Note: the PDK is modified. The flow below ran on ASAP7 with modified .lib files, in which the cells' delays, pin capacitances and power were randomly rescaled. The results are therefore not those of the original ASAP7. The other PDK files (.lef, .gds, wire RC) are unchanged.

File: src/rtl/word_context_product_seq.sv
// Sequential word/context dot product with LANES multipliers per cycle.
// Saturating Q-format result plus captured gradient vectors.
module word_context_product_seq #(
    parameter int DIM   = 3,
    parameter int WIDTH = 16,
    parameter int FRAC  = 8,
    parameter int LANES = 1
) (
    input  logic                   clk,
    input  logic                   rst_n,
    input  logic                   in_valid,
    output logic                   in_ready,
    input  logic [DIM*WIDTH-1:0]   word_embv,
    input  logic [DIM*WIDTH-1:0]   context_embv,
    output logic                   out_valid,
    input  logic                   out_ready,
    output logic [WIDTH-1:0]       y,
    output logic                   y_sat,
    output logic [DIM*WIDTH-1:0]   y_dword_vec,
    output logic [DIM*WIDTH-1:0]   y_dcontext_vec
);

    localparam int ACC_W = 2 * WIDTH + $clog2(DIM);
    localparam int IDX_W = $clog2(DIM) + 1;
    localparam int VEC_W = DIM * WIDTH;

    localparam logic [IDX_W-1:0] LAST_IDX = IDX_W'(DIM - LANES);
    localparam logic [IDX_W-1:0] IDX_STEP = IDX_W'(LANES);

    localparam logic signed [ACC_W-1:0] Y_MAX =
        {{(ACC_W - WIDTH + 1){1'b0}}, {(WIDTH - 1){1'b1}}};
    localparam logic signed [ACC_W-1:0] Y_MIN =
        {{(ACC_W - WIDTH + 1){1'b1}}, {(WIDTH - 1){1'b0}}};

    typedef enum logic [1:0] {
        IDLE,
        MAC,
        DONE
    } state_t;

    state_t state_q;
    state_t state_nx;

    logic [VEC_W-1:0]        word_q;
    logic [VEC_W-1:0]        ctx_q;
    logic signed [ACC_W-1:0] acc_q;
    logic signed [ACC_W-1:0] acc_nx;
    logic signed [ACC_W-1:0] lane_sum;
    logic signed [ACC_W-1:0] res;
    logic [IDX_W-1:0]        idx_q;
    logic [WIDTH-1:0]        y_q;
    logic                    y_sat_q;
    logic [WIDTH-1:0]        y_nx;
    logic                    sat_nx;
    logic                    accept;
    logic                    last;

    assign in_ready       = (state_q == IDLE);
    assign out_valid      = (state_q == DONE);
    assign accept         = in_valid && in_ready;
    assign last           = (idx_q == LAST_IDX);
    assign y              = y_q;
    assign y_sat          = y_sat_q;
    assign y_dword_vec    = ctx_q;
    assign y_dcontext_vec = word_q;

    // Sum of this cycle's LANES products, sign-extended to the accumulator width
    always_comb begin
        lane_sum = '0;
        for (int l = 0; l < LANES; l++) begin
            lane_sum = lane_sum + ACC_W'(
                $signed(word_q[(int'(idx_q) + l) * WIDTH +: WIDTH]) *
                $signed(ctx_q[(int'(idx_q) + l) * WIDTH +: WIDTH]));
        end
    end

    // Final scaling by FRAC (floor) and clipping into the WIDTH-bit range
    always_comb begin
        acc_nx = acc_q + lane_sum;
        res    = acc_nx >>> FRAC;
        y_nx   = res[WIDTH-1:0];
        sat_nx = 1'b0;
        if (res > Y_MAX) begin
            y_nx   = Y_MAX[WIDTH-1:0];
            sat_nx = 1'b1;
        end else if (res < Y_MIN) begin
            y_nx   = Y_MIN[WIDTH-1:0];
            sat_nx = 1'b1;
        end
    end

    // Control state register
    always_ff @(posedge clk or negedge rst_n) begin
        if (!rst_n) begin
            state_q <= IDLE;
        end else begin
            state_q <= state_nx;
        end
    end

    // Next-state logic: accept -> MAC for DIM/LANES cycles -> hold result
    always_comb begin
        state_nx = state_q;
        unique case (state_q)
            IDLE: if (accept) state_nx = MAC;
            MAC:  if (last) state_nx = DONE;
            DONE: if (out_ready) state_nx = IDLE;
            default: state_nx = IDLE;
        endcase
    end

    // Operand capture, multiply-accumulate and result registers
    always_ff @(posedge clk or negedge rst_n) begin
        if (!rst_n) begin
            word_q  <= '0;
            ctx_q   <= '0;
            acc_q   <= '0;
            idx_q   <= '0;
            y_q     <= '0;
            y_sat_q <= 1'b0;
        end else if (accept) begin
            word_q <= word_embv;
            ctx_q  <= context_embv;
            acc_q  <= '0;
            idx_q  <= '0;
        end else if (state_q == MAC) begin
            acc_q <= acc_nx;
            idx_q <= idx_q + IDX_STEP;
            if (last) begin
                y_q     <= y_nx;
                y_sat_q <= sat_nx;
            end
        end
    end

endmodule

File: config.mk
export PLATFORM = asap7
export DESIGN_NAME = word_context_product_seq
export DESIGN_NICKNAME = d
export VERILOG_FILES = /design/src/rtl/word_context_product_seq.sv
export SDC_FILE = /design/constraint.sdc
export NUM_CORES = 1
export LEC_CHECK = 0
export BUFFER_PORTS_ARGS = -buffer_cell BUFx2_ASAP7_75t_R
export CORE_MARGIN = 1.2
export CORE_UTILIZATION = 32
export CORNER = TC
export DETAILED_ROUTE_END_ITERATION = 8
export PLACE_DENSITY = 0.53
export SYNTH_ARGS = -nofsm -noshare
export SYNTH_HDL_FRONTEND = slang
export SYNTH_SLANG_ARGS = --single-unit
export TC_NLDM_LIB_FILES = /design/modified/asap7sc7p5t_AO_RVT_TT_nldm_211120.lib /design/modified/asap7sc7p5t_INVBUF_RVT_TT_nldm_220122.lib /design/modified/asap7sc7p5t_OA_RVT_TT_nldm_211120.lib /design/modified/asap7sc7p5t_SIMPLE_RVT_TT_nldm_211120.lib /design/modified/asap7sc7p5t_SEQ_RVT_TT_nldm_220123.lib
File: constraint.sdc
# times in ps, capacitances in fF
create_clock -name clk -period 4970 [get_ports clk]
set_input_delay 994 -clock clk [delete_from_list [all_inputs] [get_ports clk]]
set_output_delay 994 -clock clk [all_outputs]
set_load 1 [all_outputs]
File: asap7_excerpts/config.mk
# Excerpt of asap7/config.mk
# A value set with ?= is a default, which the design's own settings replace.
export DONT_USE_CELLS          = *x1p*_ASAP7* *xp*_ASAP7*
export DONT_USE_CELLS          += SDF* ICG*
export IO_PLACER_H             ?= M4
export IO_PLACER_V             ?= M5
export PLACE_DENSITY ?= 0.60
export MIN_ROUTING_LAYER       ?= M2
export MIN_CLK_ROUTING_LAYER   ?= M4
export MAX_ROUTING_LAYER       ?= M7
File: asap7_excerpts/tech.lef
# Excerpt of asap7/lef/asap7_tech_1x_201209.lef
LAYER M2
  TYPE ROUTING ;
  DIRECTION HORIZONTAL ;
  WIDTH 0.018 ;
  PITCH 0.045 0.036 ;
END M2
LAYER M3
  TYPE ROUTING ;
  DIRECTION VERTICAL ;
  PITCH 0.036 ;
  WIDTH 0.018 ;
END M3
LAYER M4
  TYPE ROUTING ;
  DIRECTION HORIZONTAL ;
  PITCH 0.048 ;
  WIDTH 0.024 ;
END M4
LAYER M5
  TYPE ROUTING ;
  DIRECTION VERTICAL ;
  PITCH 0.048 ;
  WIDTH 0.024 ;
END M5
LAYER M6
  TYPE ROUTING ;
  DIRECTION HORIZONTAL ;
  PITCH 0.064 ;
  WIDTH 0.032 ;
END M6
LAYER M7
  TYPE ROUTING ;
  DIRECTION VERTICAL ;
  PITCH 0.064 ;
  WIDTH 0.032 ;
  TYPE ROUTING ;
  DIRECTION VERTICAL ;
END M7
# Excerpt of asap7/lef/asap7sc7p5t_28_R_1x_220121a.lef
SITE asap7sc7p5t
  CLASS CORE ;
  SIZE 0.054 BY 0.270 ;
END asap7sc7p5t
File: asap7_excerpts/setRC.tcl
# Excerpt of asap7/setRC.tcl
# Resistance in kohm and capacitance in fF, per um of wire. Final timing uses extracted values instead.
set_layer_rc -layer M2 -resistance 4.62311E-02 -capacitance 1.84542E-01
set_layer_rc -layer M3 -resistance 3.63251E-02 -capacitance 1.53955E-01
set_layer_rc -layer M4 -resistance 2.03083E-02 -capacitance 1.89434E-01
set_layer_rc -layer M5 -resistance 1.93005E-02 -capacitance 1.71593E-01
set_layer_rc -layer M6 -resistance 1.18619E-02 -capacitance 1.76146E-01
set_layer_rc -layer M7 -resistance 1.25311E-02 -capacitance 1.47030E-01
set_wire_rc -signal -resistance 3.23151E-02 -capacitance 1.73323E-01
set_wire_rc -clock -resistance 5.13971E-02 -capacitance 1.44549E-01
File: asap7_excerpts/modified/cells.lib
/* modified .lib: these are not the original PDK's values */
/* An excerpt, not the whole library; the values are the modified ones that the flow read. Cells:
   for some kinds of gate, the type with the most total area after synthesis of run 1. It also
   covers part of the worst setup path after synthesis of run 1. Delay tables are given for some
   arcs of that path, cut to the rows and columns near its slews and loads. Of an arc's conditions,
   only those that set its delay on the path are kept. The other tables are samples, cut to their
   first index points. All files have the units and conditions of the first. Other cells, attributes
   and tables are omitted. */
/* /design/modified/asap7sc7p5t_AO_RVT_TT_nldm_211120.lib (modified) */
library (asap7sc7p5t_AO_RVT_TT_nldm_211120) {
  delay_model : table_lookup;
  capacitive_load_unit (1,ff);
  leakage_power_unit : "1pW";
  time_unit : "1ps";
  voltage_unit : "1V";
  nom_voltage : 0.7;
  lu_table_template (delay_template_7x7_x1) {
    variable_1 : input_net_transition;
    variable_2 : total_output_net_capacitance;
  }
  cell (AO21x1_ASAP7_75t_R) {
    area : 0.08748;
    leakage_power () {
      value : 231.746;
    }
    pin (Y) {
      direction : output;
      function : "(A1 * A2) + (B)";
    }
    pin (A1) {
      direction : input;
      capacitance : 0.43926;
    }
    pin (A2) {
      direction : input;
      capacitance : 0.450316;
    }
    pin (B) {
      direction : input;
      capacitance : 0.450882;
    }
  }
  cell (AO22x2_ASAP7_75t_R) {
    area : 0.1458;
    pin (Y) {
      direction : output;
      function : "(A1 * A2) + (B1 * B2)";
      timing () {
        related_pin : "A1";
        timing_sense : positive_unate;
        timing_type : combinational;
        when : "(A2 * !B1 * B2)";
        cell_fall (delay_template_7x7_x1) {
          index_1 ("10, 20, 40");
          index_2 ("1.44, 2.88");
          values ( \
            "29.9443, 33.7138", \
            "32.8243, 36.5998", \
            "38.2313, 41.9901" \
          );
        }
      }
    }
    pin (A1) {
      direction : input;
      capacitance : 0.403053;
    }
    pin (A2) {
      direction : input;
      capacitance : 0.441356;
    }
    pin (B1) {
      direction : input;
      capacitance : 0.431426;
    }
    pin (B2) {
      direction : input;
      capacitance : 0.462064;
    }
  }
}
/* /design/modified/asap7sc7p5t_INVBUF_RVT_TT_nldm_220122.lib (modified) */
library (asap7sc7p5t_INVBUF_RVT_TT_nldm_211120) {
  lu_table_template (delay_template_7x7_x1) {
    variable_1 : input_net_transition;
    variable_2 : total_output_net_capacitance;
  }
  power_lut_template (power_template_7x7_x1) {
    variable_1 : input_transition_time;
    variable_2 : total_output_net_capacitance;
  }
  cell (BUFx2_ASAP7_75t_R) {
    area : 0.0729;
    leakage_power () {
      value : 199.182;
    }
    pin (Y) {
      direction : output;
      function : "A";
    }
    pin (A) {
      direction : input;
      capacitance : 0.571679;
    }
  }
  cell (BUFx6f_ASAP7_75t_R) {
    area : 0.1458;
    pin (Y) {
      direction : output;
      function : "A";
      timing () {
        related_pin : "A";
        timing_sense : positive_unate;
        timing_type : combinational;
        cell_fall (delay_template_7x7_x1) {
          index_1 ("5, 10, 20, 40, 80, 160");
          index_2 ("2.88, 5.76, 11.52");
          values ( \
            "20.9297, 23.8977, 28.8606", \
            "23.3453, 26.3158, 31.2888", \
            "28.0637, 30.9921, 35.9656", \
            "36.0013, 39.075, 44.2213", \
            "46.9636, 50.3096, 55.6706", \
            "61.8009, 65.5462, 71.4079" \
          );
        }
      }
    }
    pin (A) {
      direction : input;
      capacitance : 1.28707;
    }
  }
  cell (INVx1_ASAP7_75t_R) {
    area : 0.04374;
    leakage_power () {
      value : 71.6223;
    }
    pin (Y) {
      direction : output;
      function : "!A";
      timing () {
        related_pin : "A";
        timing_sense : negative_unate;
        timing_type : combinational;
        cell_rise (delay_template_7x7_x1) {
          index_1 ("5, 10");
          index_2 ("0.72, 1.44, 2.88");
          values ( \
            "7.94322, 11.3174, 17.9118", \
            "10.0043, 13.3583, 19.9098" \
          );
        }
      }
      internal_power () {
        related_pin : "A";
        rise_power (power_template_7x7_x1) {
          index_1 ("5, 10, 20");
          index_2 ("0.72, 1.44, 2.88");
          values ( \
            "0.0972608, 0.0998056, 0.101525", \
            "0.0929896, 0.0953904, 0.0961256", \
            "0.091492, 0.0930096, 0.0960264" \
          );
        }
      }
    }
    pin (A) {
      direction : input;
      capacitance : 0.650924;
    }
  }
}
/* /design/modified/asap7sc7p5t_OA_RVT_TT_nldm_211120.lib (modified) */
library (asap7sc7p5t_OA_RVT_TT_nldm_211120) {
  lu_table_template (delay_template_7x7_x1) {
    variable_1 : input_net_transition;
    variable_2 : total_output_net_capacitance;
  }
  cell (OA211x2_ASAP7_75t_R) {
    area : 0.11664;
    pin (Y) {
      direction : output;
      function : "(A1 * B * C) + (A2 * B * C)";
      timing () {
        related_pin : "C";
        timing_sense : positive_unate;
        timing_type : combinational;
        when : "(A1 * A2 * B)";
        cell_fall (delay_template_7x7_x1) {
          index_1 ("20, 40");
          index_2 ("1.44, 2.88");
          values ( \
            "68.6295, 75.2703", \
            "81.1316, 87.7626" \
          );
        }
      }
    }
    pin (A1) {
      direction : input;
      capacitance : 0.390474;
    }
    pin (A2) {
      direction : input;
      capacitance : 0.413526;
    }
    pin (B) {
      direction : input;
      capacitance : 0.31505;
    }
    pin (C) {
      direction : input;
      capacitance : 0.323563;
    }
  }
  cell (OA21x2_ASAP7_75t_R) {
    area : 0.10206;
    leakage_power () {
      value : 222.278;
    }
    pin (Y) {
      direction : output;
      function : "(A1 * B) + (A2 * B)";
    }
    pin (A1) {
      direction : input;
      capacitance : 0.443747;
    }
    pin (A2) {
      direction : input;
      capacitance : 0.467913;
    }
    pin (B) {
      direction : input;
      capacitance : 0.458123;
    }
  }
}
/* /design/modified/asap7sc7p5t_SIMPLE_RVT_TT_nldm_211120.lib (modified) */
library (asap7sc7p5t_SIMPLE_RVT_TT_nldm_211120) {
  lu_table_template (delay_template_7x7_x1) {
    variable_1 : input_net_transition;
    variable_2 : total_output_net_capacitance;
  }
  power_lut_template (power_template_7x7_x1) {
    variable_1 : input_transition_time;
    variable_2 : total_output_net_capacitance;
  }
  cell (AND2x2_ASAP7_75t_R) {
    area : 0.08748;
    leakage_power () {
      value : 393.937;
    }
    pin (Y) {
      direction : output;
      function : "(A * B)";
    }
    pin (A) {
      direction : input;
      capacitance : 0.439827;
    }
    pin (B) {
      direction : input;
      capacitance : 0.478953;
    }
  }
  cell (AND3x1_ASAP7_75t_R) {
    area : 0.08748;
    pin (Y) {
      direction : output;
      function : "(A * B * C)";
      timing () {
        related_pin : "C";
        timing_sense : positive_unate;
        timing_type : combinational;
        cell_fall (delay_template_7x7_x1) {
          index_1 ("20, 40");
          index_2 ("1.44, 2.88");
          values ( \
            "23.6392, 28.6772", \
            "29.3503, 34.5169" \
          );
        }
      }
    }
    pin (A) {
      direction : input;
      capacitance : 0.536677;
    }
    pin (B) {
      direction : input;
      capacitance : 0.503244;
    }
    pin (C) {
      direction : input;
      capacitance : 0.502584;
    }
  }
  cell (FAx1_ASAP7_75t_R) {
    area : 0.20412;
    leakage_power () {
      value : 390.428;
    }
    pin (CON) {
      direction : output;
      function : "(!A * !B) + (!A * !CI) + (!B * !CI)";
      timing () {
        related_pin : "A";
        timing_sense : negative_unate;
        timing_type : combinational;
        when : "(B * !CI)";
        cell_rise (delay_template_7x7_x1) {
          index_1 ("10, 20, 40");
          index_2 ("0.72, 1.44");
          values ( \
            "28.8353, 36.7182", \
            "32.8027, 40.6757", \
            "39.888, 48.0752" \
          );
        }
      }
      internal_power () {
        related_pin : "CI";
        when : "(!A * B)";
        rise_power (power_template_7x7_x1) {
          index_1 ("5, 10, 20");
          index_2 ("0.72, 1.44");
          values ( \
            "0.164314, 0.164952", \
            "0.163152, 0.163713", \
            "0.159605, 0.161309" \
          );
        }
      }
    }
    pin (SN) {
      direction : output;
      function : "(A * B * !CI) + (A * !B * CI) + (!A * B * CI) + (!A * !B * !CI)";
    }
    pin (A) {
      direction : input;
      capacitance : 1.77215;
    }
    pin (B) {
      direction : input;
      capacitance : 1.93681;
    }
    pin (CI) {
      direction : input;
      capacitance : 1.44963;
    }
  }
  cell (NAND2x1_ASAP7_75t_R) {
    area : 0.08748;
    leakage_power () {
      value : 227.176;
    }
    pin (Y) {
      direction : output;
      function : "(!A) + (!B)";
      timing () {
        related_pin : "A";
        timing_sense : negative_unate;
        timing_type : combinational;
        cell_rise (delay_template_7x7_x1) {
          index_1 ("5, 10");
          index_2 ("0.72, 1.44, 2.88");
          values ( \
            "11.7261, 15.0757, 21.6088", \
            "13.6645, 17.124, 23.6353" \
          );
        }
      }
    }
    pin (A) {
      direction : input;
      capacitance : 0.81195;
    }
    pin (B) {
      direction : input;
      capacitance : 0.812071;
    }
  }
  cell (NOR2x1_ASAP7_75t_R) {
    area : 0.08748;
    leakage_power () {
      value : 217.466;
    }
    pin (Y) {
      direction : output;
      function : "(!A * !B)";
      timing () {
        related_pin : "A";
        timing_sense : negative_unate;
        timing_type : combinational;
        cell_rise (delay_template_7x7_x1) {
          index_1 ("5, 10, 20");
          index_2 ("0.72, 1.44, 2.88");
          values ( \
            "11.965, 15.582, 22.7076", \
            "13.9035, 17.549, 24.7116", \
            "16.9811, 21.0377, 28.2387" \
          );
        }
      }
    }
    pin (A) {
      direction : input;
      capacitance : 0.781061;
    }
    pin (B) {
      direction : input;
      capacitance : 0.7934;
    }
  }
  cell (OR2x2_ASAP7_75t_R) {
    area : 0.08748;
    leakage_power () {
      value : 379.971;
    }
    pin (Y) {
      direction : output;
      function : "(A) + (B)";
    }
    pin (A) {
      direction : input;
      capacitance : 0.506717;
    }
    pin (B) {
      direction : input;
      capacitance : 0.520764;
    }
  }
  cell (OR5x1_ASAP7_75t_R) {
    area : 0.11664;
    pin (Y) {
      direction : output;
      function : "(A) + (B) + (C) + (D) + (E)";
      timing () {
        related_pin : "E";
        timing_sense : positive_unate;
        timing_type : combinational;
        cell_fall (delay_template_7x7_x1) {
          index_1 ("10, 20");
          index_2 ("0.72, 1.44");
          values ( \
            "72.1217, 79.1291", \
            "75.0429, 82.0584" \
          );
        }
      }
    }
    pin (A) {
      direction : input;
      capacitance : 0.516661;
    }
    pin (B) {
      direction : input;
      capacitance : 0.469667;
    }
    pin (C) {
      direction : input;
      capacitance : 0.468006;
    }
    pin (D) {
      direction : input;
      capacitance : 0.468636;
    }
    pin (E) {
      direction : input;
      capacitance : 0.505944;
    }
  }
  cell (TIEHIx1_ASAP7_75t_R) {
    area : 0.04374;
    leakage_power () {
      value : 1.08727;
    }
    pin (H) {
      direction : output;
      function : "1";
    }
  }
  cell (XNOR2x2_ASAP7_75t_R) {
    area : 0.16038;
    leakage_power () {
      value : 300.402;
    }
    pin (Y) {
      direction : output;
      function : "(A * B) + (!A * !B)";
    }
    pin (A) {
      direction : input;
      capacitance : 0.87539;
    }
    pin (B) {
      direction : input;
      capacitance : 0.846313;
    }
  }
  cell (XOR2x2_ASAP7_75t_R) {
    area : 0.16038;
    pin (Y) {
      direction : output;
      function : "(A * !B) + (!A * B)";
      timing () {
        related_pin : "B";
        timing_sense : positive_unate;
        timing_type : combinational;
        when : "!A";
        cell_fall (delay_template_7x7_x1) {
          index_1 ("20, 40");
          index_2 ("1.44, 2.88");
          values ( \
            "30.9068, 34.5987", \
            "35.9044, 39.6083" \
          );
        }
      }
    }
    pin (A) {
      direction : input;
      capacitance : 0.828753;
    }
    pin (B) {
      direction : input;
      capacitance : 0.874828;
    }
  }
}
/* /design/modified/asap7sc7p5t_SEQ_RVT_TT_nldm_220123.lib (modified) */
library (asap7sc7p5t_SEQ_RVT_TT_nldm_220123) {
  lu_table_template (delay_template_7x7) {
    variable_1 : input_net_transition;
    variable_2 : total_output_net_capacitance;
  }
  power_lut_template (passive_power_template_7x1) {
    variable_1 : input_transition_time;
  }
  cell (DFFASRHQNx1_ASAP7_75t_R) {
    area : 0.37908;
    leakage_power () {
      value : 421.29;
    }
    pin (QN) {
      direction : output;
      function : "IQN";
      timing () {
        related_pin : "CLK";
        timing_sense : non_unate;
        timing_type : rising_edge;
        cell_fall (delay_template_7x7) {
          index_1 ("5, 10");
          index_2 ("0.72, 1.44");
          values ( \
            "89.4609, 99.4074", \
            "92.3875, 102.357" \
          );
        }
      }
    }
    pin (CLK) {
      direction : input;
      capacitance : 0.425867;
      internal_power () {
        when : "(!D * !RESETN * !SETN * !QN)";
        rise_power (passive_power_template_7x1) {
          index_1 ("5, 10");
          values ( \
            "0.149528, 0.1479" \
          );
        }
      }
    }
    pin (D) {
      direction : input;
      capacitance : 0.516745;
    }
    pin (RESETN) {
      direction : input;
      capacitance : 0.680607;
    }
    pin (SETN) {
      direction : input;
      capacitance : 0.993094;
    }
    ff (IQN,IQNN) {
      clear : "!SETN";
      clocked_on : "CLK";
      next_state : "!D";
      preset : "!RESETN";
    }
  }
}
Results with the modified .lib:
== Yosys cells after proc, flatten, opt, wreduce, memory -nomap -nowiden ==
Index checks and enable logic that the tools add are counted.

* Word-level logic and storage cells: 38
* Bits in registers: 152

* Equal/unequal tests: 6
* Add/sub/neg operators: 2
* Multiplexer cells: 12
* Reductions and logical operators: 5
* Bitwise operators: 1
* Order comparisons: 2
* Shift operators: 2
* Multipliers: 1

{| class="wikitable"
|+ Operator list
! cell !! number
|-
| variable part select 48 x 8 -> 16 bit || 2
|-
| two-way mux 34 bit || 2
|-
| adder 34 x 32 -> 34 bit || 1
|-
| multiplier 16 x 16 -> 32 bit || 1
|-
| two-way mux 16 bit || 2
|-
| > comparator 26 x 16 -> 1 bit, second input constant || 1
|-
| < comparator 26 x 16 -> 1 bit, second input constant || 1
|-
| two-way mux 2 bit || 3
|-
| two-way mux 3 bit || 2
|-
| one-hot mux 2 bit (3 select lines) || 1
|-
| AND reduction 3 bit || 2
|-
| inequality test 2 x 1 -> 1 bit, second input constant || 2
|-
| adder 3 x 1 -> 3 bit, second input constant || 1
|-
| == test 3 x 2 -> 1 bit, second input constant || 1
|-
| == test 2 x 1 -> 1 bit, second input constant || 1
|-
| == test 2 bit, second input constant || 1
|-
| logical NOT 2 bit || 1
|-
| two-way mux 1 bit || 2
|-
| inequality test 2 bit, second input constant || 1
|-
| nonzero test 2 bit || 1
|-
| logical AND 1 bit || 1
|-
| NOT 1 bit || 1
|}

== Depth between registers and ports, before layout ==
Gate-level depths: netlist of run 1.

* Word-level depth: 6
* Depth in mapped cells: 39

== Worst setup path before layout of run 1 ==
No wires, ideal clock.

* Path type: flip-flop to flip-flop
* Start: register idx_q[0]
* End: register y_q[10], in the netlist y[10]
* Data required time: 4,956.4 ps
* Period minus slack after synthesis: 1,780.9 ps
* Arrival: 1,767.3 ps
* Setup time: 13.6 ps
* Stages on the path, launching flop included: 38
* Setup slack: 3,189.1 ps
* Path through: DFFASRHQNx1 > BUFx6f > BUFx6f > BUFx2 > BUFx2 > BUFx2 > BUFx2 > OA211x2 > AO21x1 > BUFx2 > AND3x1 > FAx1 > INVx1 > FAx1 > INVx1 > FAx1 > INVx1 > FAx1 > [2 not listed] > INVx1 > FAx1 > OR2x2 > MAJx2 > MAJx2 > MAJx2 > MAJx2 > MAJx2 > MAJx2 > AO21x1 > OA211x2 > XOR2x2 > OR5x1 > OR5x1 > OA21x2 > BUFx6f > AO22x2 > BUFx6f

* Longest elaborated chain between the ends: 6
* Elaborated cells between the ends (all ways): 10
* Those cells by class: add/sub (1); mul (1); order compare (2); eq/ne (1); shift (2); mux (2); reduce/logical (1)

{| class="wikitable"
|+ Ends and longest elaborated chain
! what !! line !! source
|-
| from (decl) || 50 || <nowiki>logic [IDX_W-1:0] idx_q;</nowiki>
|-
| from (signal assigned) || 128 || <nowiki>idx_q <= idx_q + IDX_STEP;</nowiki>
|-
| variable part select 48 x 8 -> 16 bit, on equally long branches || 72, 73 ||
|-
| multiplier 16 x 16 -> 32 bit || 72 || <nowiki>$signed(word_q[(int'(idx_q) + l) * WIDTH +: WIDTH]) *</nowiki>
|-
| adder 34 x 32 -> 34 bit || 79 || <nowiki>acc_nx = acc_q + lane_sum;</nowiki>
|-
| < comparator 26 x 16 -> 1 bit || 86 || <nowiki>end else if (res < Y_MIN) begin</nowiki>
|-
| two-way mux 16 bit || 86 ||
|-
| two-way mux 16 bit || 83 || <nowiki>if (res > Y_MAX) begin</nowiki>
|-
| to (signal assigned) || 130 || <nowiki>y_q <= y_nx;</nowiki>
|-
| to (decl) || 51 || <nowiki>logic [WIDTH-1:0] y_q;</nowiki>
|}

Several ways; a longest one is shown, not always the timed one.
A chain may end at the register's enable or synchronous reset.

== Worst setup path in the final report of run 1 ==
* Start: register idx_q[1]
* End: register y_q[6], in the netlist y[6]

The elaborated chain is that of the path after synthesis.

== Cells and area after synthesis of run 1, for the excerpt's cell types ==
{| class="wikitable"
|+ Cells by type
! library cell !! number !! total area (sq um)
|-
| DFFASRHQNx1 || 152 || 57.620
|-
| FAx1 || 268 || 54.704
|-
| INVx1 || 591 || 25.850
|-
| XNOR2x2 || 101 || 16.198
|-
| NOR2x1 || 162 || 14.172
|-
| AND2x2 || 158 || 13.822
|-
| AO21x1 || 138 || 12.072
|-
| XOR2x2 || 72 || 11.547
|-
| NAND2x1 || 126 || 11.022
|-
| AND3x1 || 117 || 10.235
|-
| BUFx2 || 131 || 9.550
|-
| OA21x2 || 65 || 6.634
|-
| OA211x2 || 35 || 4.082
|-
| OR2x2 || 43 || 3.762
|-
| BUFx6f || 14 || 2.041
|-
| AO22x2 || 11 || 1.604
|-
| OR5x1 || 3 || 0.350
|-
| TIEHIx1 || 1 || 0.044
|-
| types not in the excerpt (26) || 229 || 27.964
|-
| all cells || 2,417 || 283.275
|}

== Worst setup path after synthesis of run 1, arc by arc ==
No wires, ideal clock.

* Path type: flip-flop to flip-flop
* Launch clock arrival: 0.0 ps

{| class="wikitable"
|+ Arcs
! library cell !! arc !! edges !! input transition (ps) !! load capacitance (fF) !! arc delay (ps) !! output arrival (ps)
|-
| DFFASRHQNx1 || CLK -> QN || rise -> fall || 0.0 || 1.29 || 94.4 || 94.4
|-
| BUFx6f || A -> Y || fall -> fall || 45.1 || 8.25 || 42.7 || 137.1
|-
| BUFx6f || A -> Y || fall -> fall || 20.1 || 4.79 || 30.0 || 167.1
|-
| BUFx2 || A -> Y || fall -> fall || 13.6 || 6.52 || 41.0 || 208.1
|-
| BUFx2 || A -> Y || fall -> fall || 34.5 || 5.90 || 49.0 || 257.1
|-
| BUFx2 || A -> Y || fall -> fall || 32.4 || 6.19 || 48.7 || 305.8
|-
| BUFx2 || A -> Y || fall -> fall || 33.6 || 5.11 || 46.7 || 352.5
|-
| OA211x2 || C -> Y || fall -> fall || 29.1 || 0.45 || 69.7 || 422.2
|-
| AO21x1 || B -> Y || fall -> fall || 19.9 || 2.84 || 35.1 || 457.3
|-
| BUFx2 || A -> Y || fall -> fall || 25.2 || 5.20 || 43.2 || 500.5
|-
| AND3x1 || C -> Y || fall -> fall || 29.1 || 1.77 || 27.4 || 527.9
|-
| FAx1 || A -> CON || fall -> rise || 15.7 || 0.65 || 30.3 || 558.2
|-
| [19 not listed] || - || - || - || - || - || -
|-
| MAJx2 || C -> Y || fall -> fall || 19.7 || 0.93 || 41.5 || 1,290.9
|-
| MAJx2 || C -> Y || fall -> fall || 17.9 || 0.93 || 40.7 || 1,331.6
|-
| MAJx2 || C -> Y || fall -> fall || 17.8 || 0.45 || 39.1 || 1,370.7
|-
| AO21x1 || B -> Y || fall -> fall || 16.1 || 0.31 || 23.4 || 1,394.1
|-
| OA211x2 || B -> Y || fall -> fall || 10.2 || 0.87 || 57.5 || 1,451.7
|-
| XOR2x2 || B -> Y || fall -> fall || 22.2 || 1.48 || 31.6 || 1,483.2
|-
| OR5x1 || E -> Y || fall -> fall || 12.3 || 0.47 || 70.4 || 1,553.6
|-
| OR5x1 || D -> Y || fall -> fall || 22.2 || 1.45 || 81.9 || 1,635.5
|-
| OA21x2 || B -> Y || fall -> fall || 33.7 || 2.79 || 47.8 || 1,683.3
|-
| BUFx6f || A -> Y || fall -> fall || 26.4 || 4.02 || 31.8 || 1,715.1
|-
| AO22x2 || A1 -> Y || fall -> fall || 12.9 || 1.29 || 30.4 || 1,745.5
|-
| BUFx6f || A -> Y || fall -> fall || 11.9 || 0.51 || 21.8 || 1,767.3
|}

* Arrival: 1,767.3 ps
* Data required time: 4,956.4 ps
* Setup slack: 3,189.1 ps

Results with the modified .lib:
==> results list, run 1 <==
- The run finished with clean final reports.
- Fraction of layout cells with a size suffix above 1: 30.4%
- The total count of max-transition violations in the final report was 0.
* Wire length of the first global-routing pass: 10.5 mm
- Buffers placed on the I/O ports in this run total 214.
* Area fraction of the dominant cell type after synthesis: 20.3%
- The largest single stage delay on the critical path is 213 ps.
- Reg2Reg Capture Point: y[6]$_DFFE_PN0P_
- At the pin with the least slew margin, the transition time is 299 ps.
- TritonCTS sink count: 152
* Maximum number of pins on one net before global-route repair: 125
- Averaged over all synthesized cells, the footprint is 0.117 um^2.
- Total core area: 874 um^2
- Area growth from synthesis to final layout: 10.1%
- Total of fill cells in the finished design: 4368
- The routed design could run at a clock period as short as 1967 ps.
- The worst hold path terminates at y_sat$_DFFE_PN0P_.
- Cells on Worst Hold Path: 1
- Clock-pin slew was measured on the worst setup and hold paths at 21 ps.
* Setup Total Neg Slack: 0 ps
* Clock Path Buffers: 2
* Initial detailed-routing violation count: 492
- The worst setup path is captured at a flip-flop.
- Max Clock Freq: 0.508 GHz
- In this run the worst path has a maximum fanout of 26.
* Area enclosed by the die boundary: 0.00103 mm^2
- Measured along the x axis, the die boundary spans 32.2 um.
* Buffer count from post-CTS setup fixing: 0
* Number of clock buffers inserted by TritonCTS: 17
* Minimum setup slack among reg-to-reg paths: 3003 ps
- Cell family with the largest share of critical-path delay: simple AND/OR/NAND/NOR gates
- Average wire per cell in the routed design: 2.29 um
- Via count normalized by instance count: 6.79
- Number of global-route vias before repair: 18400
* Share of synthesized registers carrying an async set or reset: 100%
- For this configuration, the core starts out at a cell density of 32.4%.
- Of the available clock period, the critical path in the final layout requires 39.6%.
* Register-to-Register Path Depth: 27
- Clock network latency to the later pin of the worst-skew pair: 120 ps
* Worst Path Buf+Inv: 5
- The first detailed-routing pass took 4 iterations.
- Arrival time of data at the critical path endpoint: 2069 ps
- Net count reported at finish: 3037
* Highest-delay cell along the critical path: FAx1_ASAP7_75t_R
- The tightest min-delay check is of the reg2reg type.
* Total of cells resized after clock tree synthesis: 0
- Across the run, the number of max-cap violations was 0.
- TritonCTS built the clock tree.
* Master cell of the clock root buffer: BUFx8_ASAP7_75t_R
* Setup Viol. Count Final: 0
* Type of element launching the critical path: flip-flop
- HPWL after detailed placement: 5.47 mm
- Overall routing resource usage: 7.98%
- Number of DRC violations after detailed routing: 0
* Top_reg_cell synth: DFFASRHQNx1_ASAP7_75t_R
- Leading cell type in the layout, fill and taps excluded: INVx1_ASAP7_75t_R
* Detail Route Antenna Nets: 0
* Sequential share of the synthesized area: 20.3%
- The congestion estimate from routability-driven global placement came to 0.560.
- The die is 32.2 um tall.
- Grt ovf: 0
* Data required time at the worst endpoint: 5072 ps
- Setup repair after global routing left no endpoint under its margin.
- Measured against its own limit, the worst slew margin works out to 6.69%.
- The final layout contains routed wiring with a total length of 6.76 mm.
* Worst min-delay path startpoint: y_sat$_DFFE_PN0P_
- Leaving out fill and tap cells, the most frequent cells in the layout are 591 x INVx1_ASAP7_75t_R, 268 x FAx1_ASAP7_75t_R, 213 x BUFx2_ASAP7_75t_R.
* Number of standard-cell rows in the floorplan: 109
- Post-synthesis instance area: 283 um^2
- Worst R2R Start: idx_q[1]$_DFFE_PN0P_
* Cell types with the largest area share after synthesis: DFFASRHQNx1_ASAP7_75t_R 20%, FAx1_ASAP7_75t_R 19%, INVx1_ASAP7_75t_R 9.1%
* Cells after synthesis: 2417
- Count of antenna diodes in the layout: 0
* Post-synth top area cell: DFFASRHQNx1_ASAP7_75t_R
- Number of distinct standard cells referenced by the synthesized netlist: 44
- Final worst clock skew: 13.9 ps
- The final-report hold violation count was 0.
- The number of hold buffers added after CTS was 0.
- IO Pins: 215
* Number of flip-flops and latches in the synthesized netlist: 152
- For this run, the number of Yosys warnings is 1.
- In this run the number of H-tree levels came out at 4.
- The critical path is of the reg2reg type.
* Routed via count: 20100
## cell families after synthesis
| family | after synthesis | share of synthesized area (%) |
|---|---|---|
| compound gates | 360 | 13.8 |
| xor+xnor | 175 | 9.92 |
| fa+ha+maj | 322 | 21.8 |
| buf+inv | 741 | 13.4 |
| flops | 152 | 20.3 |
| other cells | 1 | 0.0154 |
| simple gates | 666 | 20.8 |
## flip-flops by register name, summed over array words and instances, names as in the netlist
signal / count
y_dword_vec: 48
state_q: 2
y: 16
y_sat: 1
acc_q: 34
idx_q: 3
y_dcontext_vec: 48
## synthesized netlist by cell type (42+ instances only)
library cell and count:
XOR2x2_ASAP7_75t_R 72, NOR2x1_ASAP7_75t_R 162, AND2x2_ASAP7_75t_R 158, XNOR2x2_ASAP7_75t_R 101, DFFASRHQNx1_ASAP7_75t_R 152, BUFx2_ASAP7_75t_R 131
FAx1_ASAP7_75t_R 268, AND3x1_ASAP7_75t_R 117, MAJx2_ASAP7_75t_R 54, OA21x2_ASAP7_75t_R 65, INVx1_ASAP7_75t_R 591, OAI21x1_ASAP7_75t_R 42
AO21x1_ASAP7_75t_R 138, NAND2x1_ASAP7_75t_R 126, OR2x2_ASAP7_75t_R 43
## routing by layer
layer	GRT usage, %	up-vias	routed length (um)
M7	0	-	0
M6	0	0	0
M5	1.29	0	96
M4	2.55	87	689
M3	14.3	1138	3030
M2	21.1	11800	2940
M1	-	7058	-
## worst max path at each step
stage                              start  slack (ps)                 to  cells past startpoint
floorplan           idx_q[0]$_DFFE_PN0P_        3189  y[10]$_DFFE_PN0P_                     37
global placement    idx_q[1]$_DFFE_PN0P_        3076   y[4]$_DFFE_PN0P_                     27
detailed placement  idx_q[1]$_DFFE_PN0P_        3032   y[3]$_DFFE_PN0P_                     27
CTS                 idx_q[1]$_DFFE_PN0P_        3021   y[3]$_DFFE_PN0P_                     27
global route        idx_q[1]$_DFFE_PN0P_        2944   y[7]$_DFFE_PN0P_                     27
finish              idx_q[1]$_DFFE_PN0P_        3003   y[6]$_DFFE_PN0P_                     27
## per-stage QoR
stage          instance area, um^2  hold WS [ps]  utilization (%)  setup slack, ps  instances
2_1_floorplan                  290          88.0                -             3189       2568
3_3_place_gp                   303          92.7             34.7             3076       2923
3_5_place_dp                   303          95.8             34.7             3032       2923
4_1_cts                        312          94.8             35.7             3021       2954
5_1_grt                        312          96.4             35.7             2944       2954
6_report                       312          93.8             35.7             3003       2954
## area by class of cell
cell class | instances | area, um^2 | share of cell area (%)
clock buffer | 17 | 5.31 | 1.70
clock inverter | 14 | 3.22 | 1.03
inverter | 594 | 26.0 | 8.35
multi-input combinational | 1523 | 188 | 60.2
sequential | 152 | 57.6 | 18.5
tap | 273 | 7.96 | 2.55
tie | 152 | 6.65 | 2.13
timing repair buffer | 229 | 17.2 | 5.51
Power of run 1 is left out: the tool's default activity adds up to more than one toggle a clock period on the data nets, which glitch-free logic cannot reach.
==> run 2: changes to the inputs <==
PLACE_DENSITY = 0.55   (was 0.53)
clock period = 1810 ps   (was 4970 ps; I/O delays follow)
Results with the modified .lib:
==> run 2 against run 1 <==
Compared with the run above:
- the flow now finishes with violations (slew limit)
- hold slack got worse by 3.0 ps
- clock skew grew 1.3 ps
- first-iteration DRC count up 14%
- non-clock buffer count grew 25
- design area grew 0.71%
- wire length is 3.3% lower
- fmax is 15% higher
- via count down 2.9%
- critical path depth up 4
- sequential share of layout area shrank 0.13 points
- count of clock-buffer cells in the layout unchanged
- register-to-register slack worse by 2900 ps
- largest cell class unchanged
==> results list, run 2 (same netlist as run 1, synthesis figures left out) <==
- The number of global-route vias before repair is 17800.
* Critical setup path kind: reg2reg
* Detail Route Antenna Nets: 0
- For the final routed database, the setup TNS stands at 0 ps.
* Area enclosed by the die boundary: 0.00103 mm^2
* Grt ovf: 0
* Number of clock buffers inserted by TritonCTS: 17
* Clock Path Buffers: 2
- Timing would allow up to 0.582 GHz.
- The slowest stage of the critical path is the FAx1_ASAP7_75t_R cell.
- After layout, the worst path uses 94.9% of the clock period.
* TritonCTS sink count: 152
- Number of input and output port buffers inserted: 214
* Final worst clock skew: 15.2 ps
- Data arrives at the worst endpoint at 1818 ps.
- CTS clock-pin slew for the worst setup and hold paths: 20 ps
- Counting I/O delays and the setup requirement, the final critical path takes 1717 ps.
- From left edge to right edge, the die measures 32.2 um.
* Cells on Worst Hold Path: 1
- Initial detailed-routing violation count: 562
- Dividing the detail-routed wire length by the instance count gives 2.19 um.
- The region available for standard cell placement spans 874 um^2.
* Critical path startpoint: idx_q[0]$_DFFE_PN0P_
- Headroom to the max-slew limit: -12.5%
* Unrepaired setup endpoints after global routing: no
- Worst hold path class: reg2reg
- Routed via count: 19500
- Number of DRC violations after detailed routing: 0
* Setup Viol. Count Final: 0
* Most prevalent standard cell on the critical path: MAJx2_ASAP7_75t_R
- Net count reported at finish: 3062
- Of the cells placed in the final design, the portion with a size suffix greater than 1 is 31.1%.
- After detailed routing, the number of vias per cell comes to 6.53.
- Sum of routed wire length over all layers: 6.54 mm
* Overall routing resource usage: 7.77%
- Master cell of the clock root buffer: BUFx8_ASAP7_75t_R
* Data required time at the worst endpoint: 1910 ps
- Initial standard-cell utilization of the core: 32.4%
* CP peak stage delay: 115 ps
- Register-to-Register Path Depth: 31
- Pin slew with the least headroom to its limit: 360 ps
- Number of levels the H-tree was split into: 4
* HPWL after detailed placement: 5.39 mm
- Count of antenna diodes in the layout: 0
- TritonCTS built the clock tree.
* Most frequent cells in the layout: 590 x INVx1_ASAP7_75t_R, 268 x FAx1_ASAP7_75t_R, 213 x BUFx2_ASAP7_75t_R
- The startpoint identified for the worst register-to-register timing path is idx_q[0]$_DFFE_PN0P_.
- The floorplan has 109 rows.
- Outcome: finished with violations
- DR pass1 iterations: 6
* Final weighted congestion in routability-driven placement: 0.559
* Failing checks: slew limit
- Area growth from synthesis to final layout: 10.8%
- Maximum number of pins on one net before global-route repair: 125
- Number of failing hold endpoints at the final stage: 0
* Max-cap violation count: 0
* Type of element launching the critical path: flip-flop
* Crit. End Element: flip-flop
- Worst min-delay path startpoint: y_sat$_DFFE_PN0P_
- The first global-routing pass estimated 10.2 mm of wire.
* IO Pins: 215
- Measured along the y axis, the die boundary spans 32.2 um.
* Largest fanout on the critical path: 23
- Clock network latency to the later pin of the worst-skew pair: 120 ps
* Count of pins over their slew limit: 74
* Leading cell type in the layout, fill and taps excluded: INVx1_ASAP7_75t_R
run 2: path summary, 6_finish.rpt:
| path | end | slack [ps] |
|---|---|---|
| setup / recovery | y[3]$_DFFE_PN0P_ | 93 |
| hold / removal | y_sat$_DFFE_PN0P_ | 91 |
| setup reg to reg | y[3]$_DFFE_PN0P_ | 93 |
| hold reg to reg | y_sat$_DFFE_PN0P_ | 91 |
| max in group asynchronous | y_dword_vec[13]$_DFFE_PN0P_ | 1234 |
| min in group asynchronous | y[0]$_DFFE_PN0P_ | 245 |
run 2: per-stage QoR:
stage	utilization [%]	hold WS [ps]	cell area (um^2)	worst slack [ps]	std cells
floorplan	-	88.0	290	29.1	2568
global placement	34.9	92.4	305	57.7	2946
detailed placement	34.9	93.8	305	50.9	2946
CTS	35.9	92.8	314	43.8	2978
global route	35.9	94.9	314	28.2	2980
finish	35.9	90.9	314	92.5	2980
run 2: layout make-up:
class / instances / area (um^2)
sequential: 152 / 57.6
clock inverter: 15 / 2.99
inverter: 594 / 26.1
timing repair buffer: 254 / 19.6
tie: 152 / 6.65
fill: 4438 / 560
tap: 273 / 7.96
clock buffer: 17 / 5.31
multi-input combinational: 1523 / 188
run 2: critical path: cells and delay by family (launching register included):
family | cells | cell delay [ps]
fa+ha+maj | 10 | 590
compound gates | 6 | 337
flops | 1 | 113
xor+xnor | 2 | 74
buf+inv | 6 | 231
simple gates | 7 | 340
run 2: repair_timing:
item	in CTS	in global routing
hold buffers	0	0
endpoints found under the setup margin	0	15
setup buffers	0	2
hold endpoints to repair	0	0
resized for setup	0	1
run 2: layer usage:
metal | wire, um | share of wire, % | vias to the layer above | GRT usage (%)
M1 | - | - | 7102 | -
M2 | 2830 | 43 | 11200 | 20.2
M3 | 2880 | 44 | 1035 | 13.7
M4 | 736 | 11 | 100 | 3.25
M5 | 85 | 1.3 | 2 | 1.08
M6 | 0 | 0 | 0 | 0
M7 | 0 | 0 | - | 0
Power of run 2 is left out for the same reason.
==> run 3: changes to the inputs <==
CTS_BUF_LIST = BUFx16f_ASAP7_75t_R   (was not set)
Results with the modified .lib:
==> run 3 against run 2 <==
Compared with the run above:
- the flow still finishes with violations (slew limit)
- flip-flop and latch count is the same
- largest cell class unchanged
- setup slack got worse by 0.49 ps
- first-iteration DRC count decreased by 1.4%
- via count hardly changed
- count of clock-buffer cells in the layout stayed put
- non-clock buffer count unchanged
- fmax barely moved
- hold slack gained 0.098 ps
- design area about the same
- sequential share of layout area is essentially flat
- global-route usage about the same
- wire length about the same
==> results list, run 3 (same netlist as run 1, synthesis figures left out) <==
- Outcome: finished with violations
- Failing checks: slew limit
- Area enclosed by the die boundary: 0.00103 mm^2
- Maximum number of pins on one net before global-route repair: 125
- The cell sitting at the root of the clock tree is a BUFx16f_ASAP7_75t_R.
* Cells on Worst Hold Path: 1
* Worst R2R Start: idx_q[0]$_DFFE_PN0P_
- Setup Viol. Count Final: 0
* Number of clock buffers inserted by TritonCTS: 17
* Reg2Reg Capture Point: y[7]$_DFFE_PN0P_
- Number of global-route vias before repair: 17800
- The slowest stage of the critical path belongs to the cell FAx1_ASAP7_75t_R.
- Pin placement for this block handled 215 I/O pins.
- Worst hold path class: reg2reg
- Grt ovf: 0
- Largest fanout on the critical path: 23
* DR pass1 iterations: 6
- Leading cell type in the layout, fill and taps excluded: INVx1_ASAP7_75t_R
- The H-tree was split into 4 levels.
* Number of input and output port buffers inserted: 214
- Area occupied by registers: 57.6 um^2
- Clock network latency to the later pin of the worst-skew pair: 93 ps
- The clock passes through at most 2 buffers.
- Most frequent cells in the layout: 590 x INVx1_ASAP7_75t_R, 268 x FAx1_ASAP7_75t_R, 213 x BUFx2_ASAP7_75t_R
* Fraction of the cycle the final worst path needs: 94.9%
- After layout, the minimum clock period comes to 1718 ps.
- Setup slack closes at 92.0 ps.
- Arrival time of data at the critical path endpoint: 1791 ps
- Derived from the worst setup path, the maximum achievable clock frequency is 0.582 GHz.
- Once the floorplan was initialized, standard cells occupied 32.4% of the core.
* Final weighted congestion in routability-driven placement: 0.559
- Total core area: 874 um^2
- In this run the worst setup path terminates at y[7]$_DFFE_PN0P_.
- Setup repair after global routing left no endpoint under its margin.
- Fraction of layout cells with a size suffix above 1: 31.1%
- Most prevalent standard cell on the critical path: MAJx2_ASAP7_75t_R
- Summing all multi-input logic gate instances after layout gives 188 um^2.
* CTS clock-pin slew for the worst setup and hold paths: 19 ps
- The floorplan step set the die height to 32.2 um.
- TritonCTS sink count: 152
* Critical setup path kind: reg2reg
- Number of failing hold endpoints at the final stage: 0
* Headroom to the max-slew limit: -16.5%
- Area growth from synthesis to final layout: 10.9%
- Number of DRC violations after detailed routing: 0
- Timing analysis after detailed placement gives a worst setup slack of 50.9 ps.
* Routed via count: 19500
- Sum of routed wire length over all layers: 6.54 mm
- In this run the horizontal extent of the chip is 32.2 um.
* CTS tree: done
- Minimum setup slack among reg-to-reg paths: 92 ps
- CP peak stage delay: 115 ps
* HPWL after detailed placement: 5.39 mm
- The most critical setup path has its startpoint at idx_q[0]$_DFFE_PN0P_.
* Via count normalized by instance count: 6.53
- The number of antenna diodes in the final layout is 0.
- Data on the critical path is required at its endpoint by 1883 ps.
- Wire length of the first global-routing pass: 10.2 mm
- Adding up every negative setup slack in the final design gives 0 ps.
- Pin slew with the least headroom to its limit: 373 ps
- In this run the remaining antenna-violating nets after routing total 0.
* Number of standard-cell rows in the floorplan: 109
* Register-to-Register Path Depth: 31
* Crit. End Element: flip-flop
- Global routing consumed, over all layers together, 7.77% of the routing resources.
* Initial detailed-routing violation count: 554
- The final layout contains 3062 nets.
- Total of fill cells in the finished design: 4434
- Average wire per cell in the routed design: 2.19 um
- Type of element launching the critical path: flip-flop
* Max-cap violation count: 0
- The total count of max-transition violations in the final report came to 77.
* Final worst clock skew: 14.8 ps
[run 3: cell count changes in the layout (fill, tap and decap cells not counted)]
cell and change:
BUFx8_ASAP7_75t_R -1, BUFx16f_ASAP7_75t_R +1
[run 3: critical path: cells and delay by family, from the launching register on]
family / cells / cell delay, ps
adder cells (fa/ha/maj): 10 / 590
AND/OR/NAND/NOR: 7 / 340
AO/OA/AOI/OAI: 6 / 336
buffers and inverters: 6 / 231
flip-flops: 1 / 112
XOR/XNOR: 2 / 74
[run 3: worst min path at each step]
stage / from / to
finish: y_sat$_DFFE_PN0P_ / y_sat$_DFFE_PN0P_
global route: y_sat$_DFFE_PN0P_ / y_sat$_DFFE_PN0P_
CTS: y_sat$_DFFE_PN0P_ / y_sat$_DFFE_PN0P_
detailed placement: y_sat$_DFFE_PN0P_ / y_sat$_DFFE_PN0P_
global placement: y_sat$_DFFE_PN0P_ / y_sat$_DFFE_PN0P_
floorplan: y_sat$_DFFE_PN0P_ / y_sat$_DFFE_PN0P_
[run 3: per-layer routing]
metal  wire length, um  up-vias  share of wire [%]  global-route usage, %
M5                  84        0                1.3                   1.09
M2                2830    11200                 43                   20.2
M4                 742       98                 11                   3.24
M1                   -     7102                  -                      -
M3                2890     1049                 44                   13.8
M7                   0        -                  0                      0
M6                   0        0                  0                      0
[run 3: cell type report]
cell class	instances	share of cell area [%]
well taps	273	2.53
clock inverters	15	0.952
tie cells	152	2.12
repair buffers	254	6.24
clock buffers	17	1.74
multi-input cells	1523	59.8
flip-flops and latches	152	18.3
inverters	594	8.29
[run 3: what timing repair did]
item | in CTS | in global routing
setup endpoints to repair | 0 | 15
setup buffers | 0 | 2
hold buffers | 0 | 0
resized for setup | 0 | 1
[run 3: per-stage QoR]
stage | hold WS [ps] | utilization, % | instances | area [um^2]
after floorplan | 88.0 | - | 2568 | 290
after global placement | 92.4 | 34.9 | 2946 | 305
after detailed placement | 93.8 | 34.9 | 2946 | 305
after CTS | 92.9 | 35.9 | 2978 | 314
after global routing | 95.0 | 35.9 | 2980 | 314
final | 91.0 | 35.9 | 2980 | 314
Power of run 3 is left out for the same reason.
